==> src/rtl/cavlc_pkg.sv <==
// rtl/cavlc_pkg.sv - shared types and widths for the CAVLC coefficient statistics stage
package cavlc_pkg;

    typedef enum logic {
        COLLECT = 1'b0,
        HOLD    = 1'b1
    } state_t;

    localparam int MAX_COEFF = 16;
    localparam int TC_W      = 5;
    localparam int T1_W      = 2;
    localparam int TZ_W      = 4;

endpackage

==> src/rtl/cavlc_t1_tracker.sv <==
// rtl/cavlc_t1_tracker.sv - trailing-ones run length and sign history for one block
module cavlc_t1_tracker
    import cavlc_pkg::*;
(
    input  logic            clk,
    input  logic            rst,
    input  logic            accept,
    input  logic            is_zero,
    input  logic            is_one,
    input  logic            sign,
    input  logic            clear,
    output logic [T1_W-1:0] t1_run_next,
    output logic [2:0]      sgn_next
);

    logic [T1_W-1:0] t1_run;
    logic [2:0]      sgn;

    // Next run/sign values; the top registers its results from these so the
    // final coefficient of a block is already reflected.
    always_comb begin
        t1_run_next = t1_run;
        sgn_next    = sgn;
        if (accept && !is_zero) begin
            if (is_one) begin
                t1_run_next = (t1_run == T1_W'(3)) ? T1_W'(3) : t1_run + T1_W'(1);
                sgn_next    = {sgn[1:0], sign};
            end else begin
                t1_run_next = '0;
                sgn_next    = '0;
            end
        end
    end

    // Run and sign history registers, cleared when the block is handed off.
    always_ff @(posedge clk or posedge rst) begin
        if (rst) begin
            t1_run <= '0;
            sgn    <= '0;
        end else if (clear) begin
            t1_run <= '0;
            sgn    <= '0;
        end else begin
            t1_run <= t1_run_next;
            sgn    <= sgn_next;
        end
    end

endmodule

==> src/rtl/cavlc_coeff_stats.sv <==
// rtl/cavlc_coeff_stats.sv - per-block TotalCoeff/TrailingOnes/TotalZeros from zigzag coefficients
module cavlc_coeff_stats
    import cavlc_pkg::*;
#(
    parameter int CoeffWidth = 16,
    parameter int NumCoeff   = 16
) (
    input  logic                  clk,
    input  logic                  rst,
    input  logic                  in_valid,
    output logic                  in_ready,
    input  logic [CoeffWidth-1:0] in_coeff,
    output logic                  out_valid,
    input  logic                  out_ready,
    output logic [TC_W-1:0]       total_coeff,
    output logic [T1_W-1:0]       trailing_ones,
    output logic [2:0]            t1_signs,
    output logic [TZ_W-1:0]       total_zeros
);

    localparam logic [4:0] LAST_POS = 5'(NumCoeff - 1);

    state_t          state_q;
    state_t          state_d;
    logic [4:0]      pos;
    logic [TC_W-1:0] tc;
    logic [4:0]      last_nz;

    logic            accept;
    logic            is_zero;
    logic            is_one;
    logic            final_accept;
    logic            handoff;
    logic [TC_W-1:0] tc_next;
    logic [4:0]      last_nz_next;
    logic [4:0]      tz_diff;
    logic [T1_W-1:0] t1_run_next;
    logic [2:0]      sgn_next;

    assign in_ready     = (state_q == COLLECT);
    assign accept       = in_valid && in_ready;
    // Equality tests only: +1 or all-ones (-1), no magnitude arithmetic needed.
    assign is_zero      = (in_coeff == '0);
    assign is_one       = (in_coeff == CoeffWidth'(1)) || (in_coeff == '1);
    assign final_accept = accept && (pos == LAST_POS);
    assign handoff      = out_valid && out_ready;

    assign tc_next      = (accept && !is_zero) ? tc + TC_W'(1) : tc;
    assign last_nz_next = (accept && !is_zero) ? pos + 5'd1 : last_nz;
    assign tz_diff      = last_nz_next - tc_next;

    cavlc_t1_tracker u_t1_tracker (
        .clk         (clk),
        .rst         (rst),
        .accept      (accept),
        .is_zero     (is_zero),
        .is_one      (is_one),
        .sign        (in_coeff[CoeffWidth-1]),
        .clear       (handoff),
        .t1_run_next (t1_run_next),
        .sgn_next    (sgn_next)
    );

    // State register.
    always_ff @(posedge clk or posedge rst) begin
        if (rst) begin
            state_q <= COLLECT;
        end else begin
            state_q <= state_d;
        end
    end

    // Next state: leave COLLECT on the last coefficient, leave HOLD on handoff.
    always_comb begin
        state_d = state_q;
        case (state_q)
            COLLECT: if (final_accept) state_d = HOLD;
            HOLD:    if (handoff)      state_d = COLLECT;
            default: state_d = COLLECT;
        endcase
    end

    // Block accumulators; cleared only once the consumer has taken the results.
    always_ff @(posedge clk or posedge rst) begin
        if (rst) begin
            pos     <= '0;
            tc      <= '0;
            last_nz <= '0;
        end else if (handoff) begin
            pos     <= '0;
            tc      <= '0;
            last_nz <= '0;
        end else if (accept) begin
            pos     <= pos + 5'd1;
            tc      <= tc_next;
            last_nz <= last_nz_next;
        end
    end

    // Result registers, loaded with the values that include the final coefficient.
    always_ff @(posedge clk or posedge rst) begin
        if (rst) begin
            out_valid     <= 1'b0;
            total_coeff   <= '0;
            trailing_ones <= '0;
            t1_signs      <= '0;
            total_zeros   <= '0;
        end else if (final_accept) begin
            out_valid     <= 1'b1;
            total_coeff   <= tc_next;
            trailing_ones <= t1_run_next;
            t1_signs      <= sgn_next;
            total_zeros   <= (tc_next == '0) ? '0 : tz_diff[TZ_W-1:0];
        end else if (handoff) begin
            out_valid     <= 1'b0;
        end
    end

endmodule

==> config.mk <==
export PLATFORM = asap7
export DESIGN_NAME = cavlc_coeff_stats
export DESIGN_NICKNAME = d
export VERILOG_FILES = /design/src/rtl/cavlc_pkg.sv /design/src/rtl/cavlc_t1_tracker.sv /design/src/rtl/cavlc_coeff_stats.sv
export SDC_FILE = /design/constraint.sdc
export NUM_CORES = 1
export LEC_CHECK = 0
export BUFFER_PORTS_ARGS = -buffer_cell BUFx2_ASAP7_75t_R
export CAP_MARGIN = 20
export CORE_ASPECT_RATIO = 2
export CORE_UTILIZATION = 40
export CORNER = BC
export CTS_CLUSTER_SIZE = 30
export DETAILED_ROUTE_END_ITERATION = 10
export GPL_ROUTABILITY_DRIVEN = 0
export PLACE_DENSITY = 0.68
export SLEW_MARGIN = 30
export SYNTH_ARGS = -nofsm -noshare
export SYNTH_HDL_FRONTEND = slang
export SYNTH_SLANG_ARGS = --single-unit
export TNS_END_PERCENT = 1
==> constraint.sdc <==
# times in ps, capacitances in fF
create_clock -name clk -period 220 [get_ports clk]
set_input_delay 0 -clock clk [delete_from_list [all_inputs] [get_ports clk]]
set_output_delay 0 -clock clk [all_outputs]
set_load 1 [all_outputs]
==> Word-level counts from Yosys, hierarchy flattened <==
Cells that the tools add are included.
W data, S select, Z words.
{ "word_totals": {"input_bits": 20, "ff_bits": 36, "out_inout_bits": 16, "wordCells": 51} }
{ "classes": {"n_eq_ne": 4, "reduce_logical": 10, "mux": 21, "addsub": 4, "bitwise": 1} }
{ "ops": {"columns": ["cell", "n"], "rows": [
  ["$mux W5", 8],
  ["$eq A16 B1 Y1 const B", 1],
  ["$eq A16 B16 Y1 const B", 1],
  ["$logic_not A16 Y1", 1],
  ["$add A5 B1 Y5 const B", 2],
  ["$mux W3", 3],
  ["$mux W2", 4],
  ["$eq A5 B4 Y1 const B", 1],
  ["$logic_not A5 Y1", 1],
  ["$logic_and A1 B1 Y1", 4],
  ["$mux W1", 4],
  ["$mux W4", 1],
  ["$reduce_bool A2 Y1", 2],
  ["$sub A4 B4 Y4", 1],
  ["$add A2 B1 Y2 const B", 1],
  ["$eq A2 B2 Y1 const B", 1],
  ["$pmux W1 S2", 1],
  ["$logic_not A1 Y1", 1],
  ["$logic_or A1 B1 Y1", 1],
  ["$not A1 Y1", 1]
]} }

==> Depth between registers and ports, before layout <==
{ "logic_depth": {"ltp_word": 6, "mapped_depth": 10, "ltp_nobuf": 9} }

==> Hierarchy <==
A second synthesis with hierarchy kept.
{ "unflattened": {"hier_cells": 212, "area_unflattened_um2": 30.108} }
{ "by_module_without_submodules": {"columns": ["module", "seq_area_each_um2", "area_each_um2", "cells_each", "instances"], "rows": [
  ["cavlc_coeff_stats", 11.372, 25.457, 177, 1],
  ["cavlc_t1_tracker", 1.895, 4.651, 35, 1]
]} }

==> Worst setup path after synthesis <==
No wires, ideal clock.
{ "synth_path": {"path_type": "flip-flop to flip-flop", "start": "register state_q", "end": "register total_zeros[2]", "required_time_ps": 205.1, "period_less_slack_ps": 243.4, "arrival_ps": 228.5, "setup_slack_ps": -23.4, "path_buffers": 1, "path_stages_with_launch": 10, "setup_time_ps": 14.9, "path_cell_list": "DFFASRHQNx1 -> NAND2x1 -> AO21x1 -> BUFx6f -> AO22x2 -> INVx1 -> FAx1 -> XOR2x1 -> XNOR2x1 -> AO22x1"} }
{ "synth_between": {"elab_chain_cells": 6, "word_cells_on_any_way": 9, "classes_between": "1 x add/sub; 3 x mux; 1 x bitwise; 4 x reduce/logical"} }
{ "synth_rtl": {"columns": ["item", "line", "text"], "rows": [
  ["from (decl)", "cavlc_coeff_stats.sv:23", "state_t state_q;"],
  ["from (signal assigned)", "cavlc_coeff_stats.sv:69", "state_q <= state_d;"],
  ["$not A1 Y1 (*)", null, null],
  ["$logic_and A1 B1 Y1 (*)", "cavlc_coeff_stats.sv:41", "assign accept = in_valid && in_ready;"],
  ["$logic_and A1 B1 Y1", "cavlc_coeff_stats.sv:48, cavlc_coeff_stats.sv:49", null],
  ["$mux W5, on equally long branches", "cavlc_coeff_stats.sv:49, cavlc_coeff_stats.sv:48", null],
  ["$sub A4 B4 Y4 / $logic_not A5 Y1 (equally long branches)", "cavlc_coeff_stats.sv:50, cavlc_coeff_stats.sv:113", null],
  ["$mux W4", "cavlc_coeff_stats.sv:113", "total_zeros <= (tc_next == '0) ? '0 : tz_diff[TZ_W-1:0];"],
  ["to (signal assigned)", "cavlc_coeff_stats.sv:113", null],
  ["to (decl)", "cavlc_coeff_stats.sv:18", "output logic [TZ_W-1:0] total_zeros"]
]} }
Mark *: on every way between the ends. The rest lies on a longest branch, timed or not.
A chain may end at the register's enable or synchronous reset.

==> Worst setup path in the final report <==
{ "layout_path": {"start": "register state_q", "end": "register total_zeros[3]"} }
The elaborated chain is that of the path after synthesis.

==> out/qor.txt <==
Startpoint types -> register
VDD IR max -> 0.006393 V
Most numerous cell in the Yosys netlist -> DFFASRHQNx1
Hold WC Path Type -> in -> async
GRT overflow -> 0
Total number of vias -> 2108
Failing checks -> setup timing
DRC Markers -> 0
Clock sink total -> 35
Post-route ant nets -> 0
CP max FO -> 5
Starting Density -> 40.97%
F_max -> 4520 MHz
Data required, critical path -> 248 ps
Via count of the first global-routing pass -> 2083
Fin nets -> 320
Global-route wire length before repair -> 920 µm
RSZ-0062 raised after global routing -> yes
Final core occ -> 55.21%
Status -> finished, violations left
Critical path arrival -> 249 ps
Total CTS buffers -> 5
Post-synthesis register bit count -> 35
Drt total wl -> 570 µm
Max Slew Vio Count -> 0
Top delay family on crit path -> compound AO/OA/AOI/OAI gates
Syn. warnings -> 1
Largest net degree at the start of global routing -> 20
Slew HR -> 68.84%
Share of layout cells above drive strength 1 -> 44.67%
Maxcap violations -> 0
Asr flop ratio synth -> 100.0%
Slew @ Worst Pin -> 99.73 ps
Final hold vios -> 0
Layout Skew -> 2.207 ps
Worst-path clk slew -> 16 ps
CTS tree -> done
Power Dens Cells -> 37500 nW/µm²
Critical-path cell list -> NAND2x2 -> OR4x1 -> AO21x1 -> XOR2x2 -> XOR2x2 -> AO211x2 -> AO32x2
CTS Buffer Depth -> 2
Period minus WS final -> 221.3 ps
Post-synth top cells -> DFFASRHQNx1 (35), INVx1 (26), AND2x2 (22), AO21x1 (14), AND3x1 (10)
CTS root buf -> BUFx4
Die height -> 14.02 µm
Antenna Cells -> 0
Slowest cell on the critical path -> DFFASRHQNx1
Cell count after synthesis -> 195
Synth cell types -> 36
Count of input and output buffers -> 35
Dpl cell area -> 37.25 µm²
Main synth FF type -> DFFASRHQNx1
Die Width -> 8.011 µm
Most used cell, CP -> XOR2x2
Reg-to-reg slack, setup -> -1 ps
GRT Overall Usage -> 6.600%
Sequential cell area fraction in the yosys report -> 45.89%
Placed wire-length estimate -> 451.1 µm
Area contributors post-synth -> DFFASRHQNx1 (46%), AND2x2 (6.7%), AO21x1 (4.2%)
Slowest Stage Delay on Critical Path -> 54 ps
Drt initial violations -> 23
H-tree depth -> 2
Clock latency on the worst-skew pair -> 41 ps
Bufs and invs on worst path -> 0
Die Area -> 112.3 µm²
Endpoints failing setup -> 2
Post-synthesis cell area -> 28.91 µm²
Row cnt -> 44
Core box area -> 70.57 µm²
Vias per cell -> 5.433
Crit path kind -> reg -> reg
Drt pass-1 iters -> 4
Worst setup margin -> -1.261 ps
I/O pins -> 36
P_leak -> 0.02030 µW
Synthesis-to-layout area growth -> 34.75%
Synth area leader -> DFFASRHQNx1
Drt wl/cell -> 1.469 µm
Setup crit end kind -> register
Mean Syn Cell Area -> 0.1483 µm²
Area share of the largest cell type after synthesis -> 45.89%
Crit share post-route -> 100.6%
Post-route cell area -> 38.96 µm²
sequential cells by signal, indices dropped and copies added (netlist names), 2 cells and up:
register and count:
pos 5, u_t1_tracker.t1_run 2, total_zeros 4, last_nz 4, trailing_ones 2, u_t1_tracker.sgn 3, total_coeff 5, t1_signs 3
tc 5
where the power goes:
| part | switching (µW) | total [µW] | internal (µW) | leakage (µW) |
|---|---|---|---|---|
| Combinational | 347 | 824 | 477 | 0.0155 |
| Sequential | 71.3 | 447 | 376 | 0.00394 |
| Clock | 81.9 | 189 | 107 | 0.000810 |
| Total | 501 | 1460 | 960 | 0.0203 |
placed cells by master (no fill, tap or decap), drive strengths merged, types with 2 or more instances in the layout:
cell type,instances
AND2,22
AND3,10
AND4,3
AND5,2
AO21,16
AO211,2
AO22,4
AO32,2
AOI21,2
BUF,75
DFFASRHQN,35
INV,27
NAND2,9
NOR2,7
OA21,3
OA211,4
OAI21,7
OR2,6
OR3,5
OR4,5
TIEHI,35
XNOR2,8
XOR2,6
per-stage QoR:
| step | cells | total power, µW | hold WS (ps) | worst slack, ps | TNS (ps) |
|---|---|---|---|---|---|
| final | 388 | 1461 | 3.236 | -1.261 | -1.317 |
| after global placement | 372 | 1259 | 9.661 | 2.517 | 0 |
| after CTS | 387 | 1466 | 2.813 | -1.681 | -2.825 |
| after floorplan | 229 | 1067 | -4.337 | -16.96 | -22.53 |
| after global routing | 388 | 1514 | 4.786 | -7.972 | -18.71 |
| after detailed placement | 372 | 1269 | 10.29 | -0.1821 | -0.1821 |
kinds of logic after synthesis:
family | after synthesis | share of synthesized area (%)
compound gates | 42 | 16.79
xor+xnor | 14 | 8.018
fa+ha+maj | 2 | 1.160
buf+inv | 31 | 5.698
flops | 35 | 45.89
other cells | 1 | 0.1513
simple gates | 70 | 22.29
metal layers:
metal	track usage (%)	wire length (µm)	up-vias	share of wire, %
M4	2.061	29	30	5.1
M7	0	0	-	0
M1	-	-	816	-
M2	11.07	182	1173	32
M6	0	0	0	0
M3	15.52	325	89	57
M5	3.234	33	0	5.8
repair_timing:
action | CTS | global route
setup buffers | 1 | 1
hold endpoints to repair | 22 | 0
hold buffers | 6 | 0
pin swaps | 2 | 2
endpoints found under the setup margin | 2 | 5
resized for setup | 3 | 0
worst reg2reg max path, delay by kind of cell (launching register included):
| kind | cells | stage delay [ps] |
|---|---|---|
| flops | 1 | 54 |
| simple gates | 2 | 42 |
| xor+xnor | 2 | 56 |
| compound gates | 3 | 56 |
worst paths after layout:
kind	start	end	depth (start not counted)
worst max-delay path	state_q$_DFF_PP0_	total_zeros[3]$_DFFE_PP0P_	7
worst min-delay path	rst	total_coeff[4]$_DFFE_PP0P_	4
worst max register to register	state_q$_DFF_PP0_	total_zeros[3]$_DFFE_PP0P_	7
worst min register to register	total_coeff[0]$_DFFE_PP0P_	total_coeff[0]$_DFFE_PP0P_	2
max in group asynchronous	rst	pos[3]$_DFFE_PP0P_	5
min in group clk	in_valid	pos[1]$_DFFE_PP0P_	5
cell type report:
cell class / count / area, µm²
repair buffers: 68 / 5.380
clock inverters: 1 / 0.07290
tie cells: 35 / 1.531
flip-flops and latches: 35 / 13.27
well taps: 88 / 2.566
fillers: 373 / 31.61
inverters: 26 / 1.137
multi-input cells: 128 / 14.08
clock buffers: 7 / 0.9185
Power figures use the tool's default switching activity.
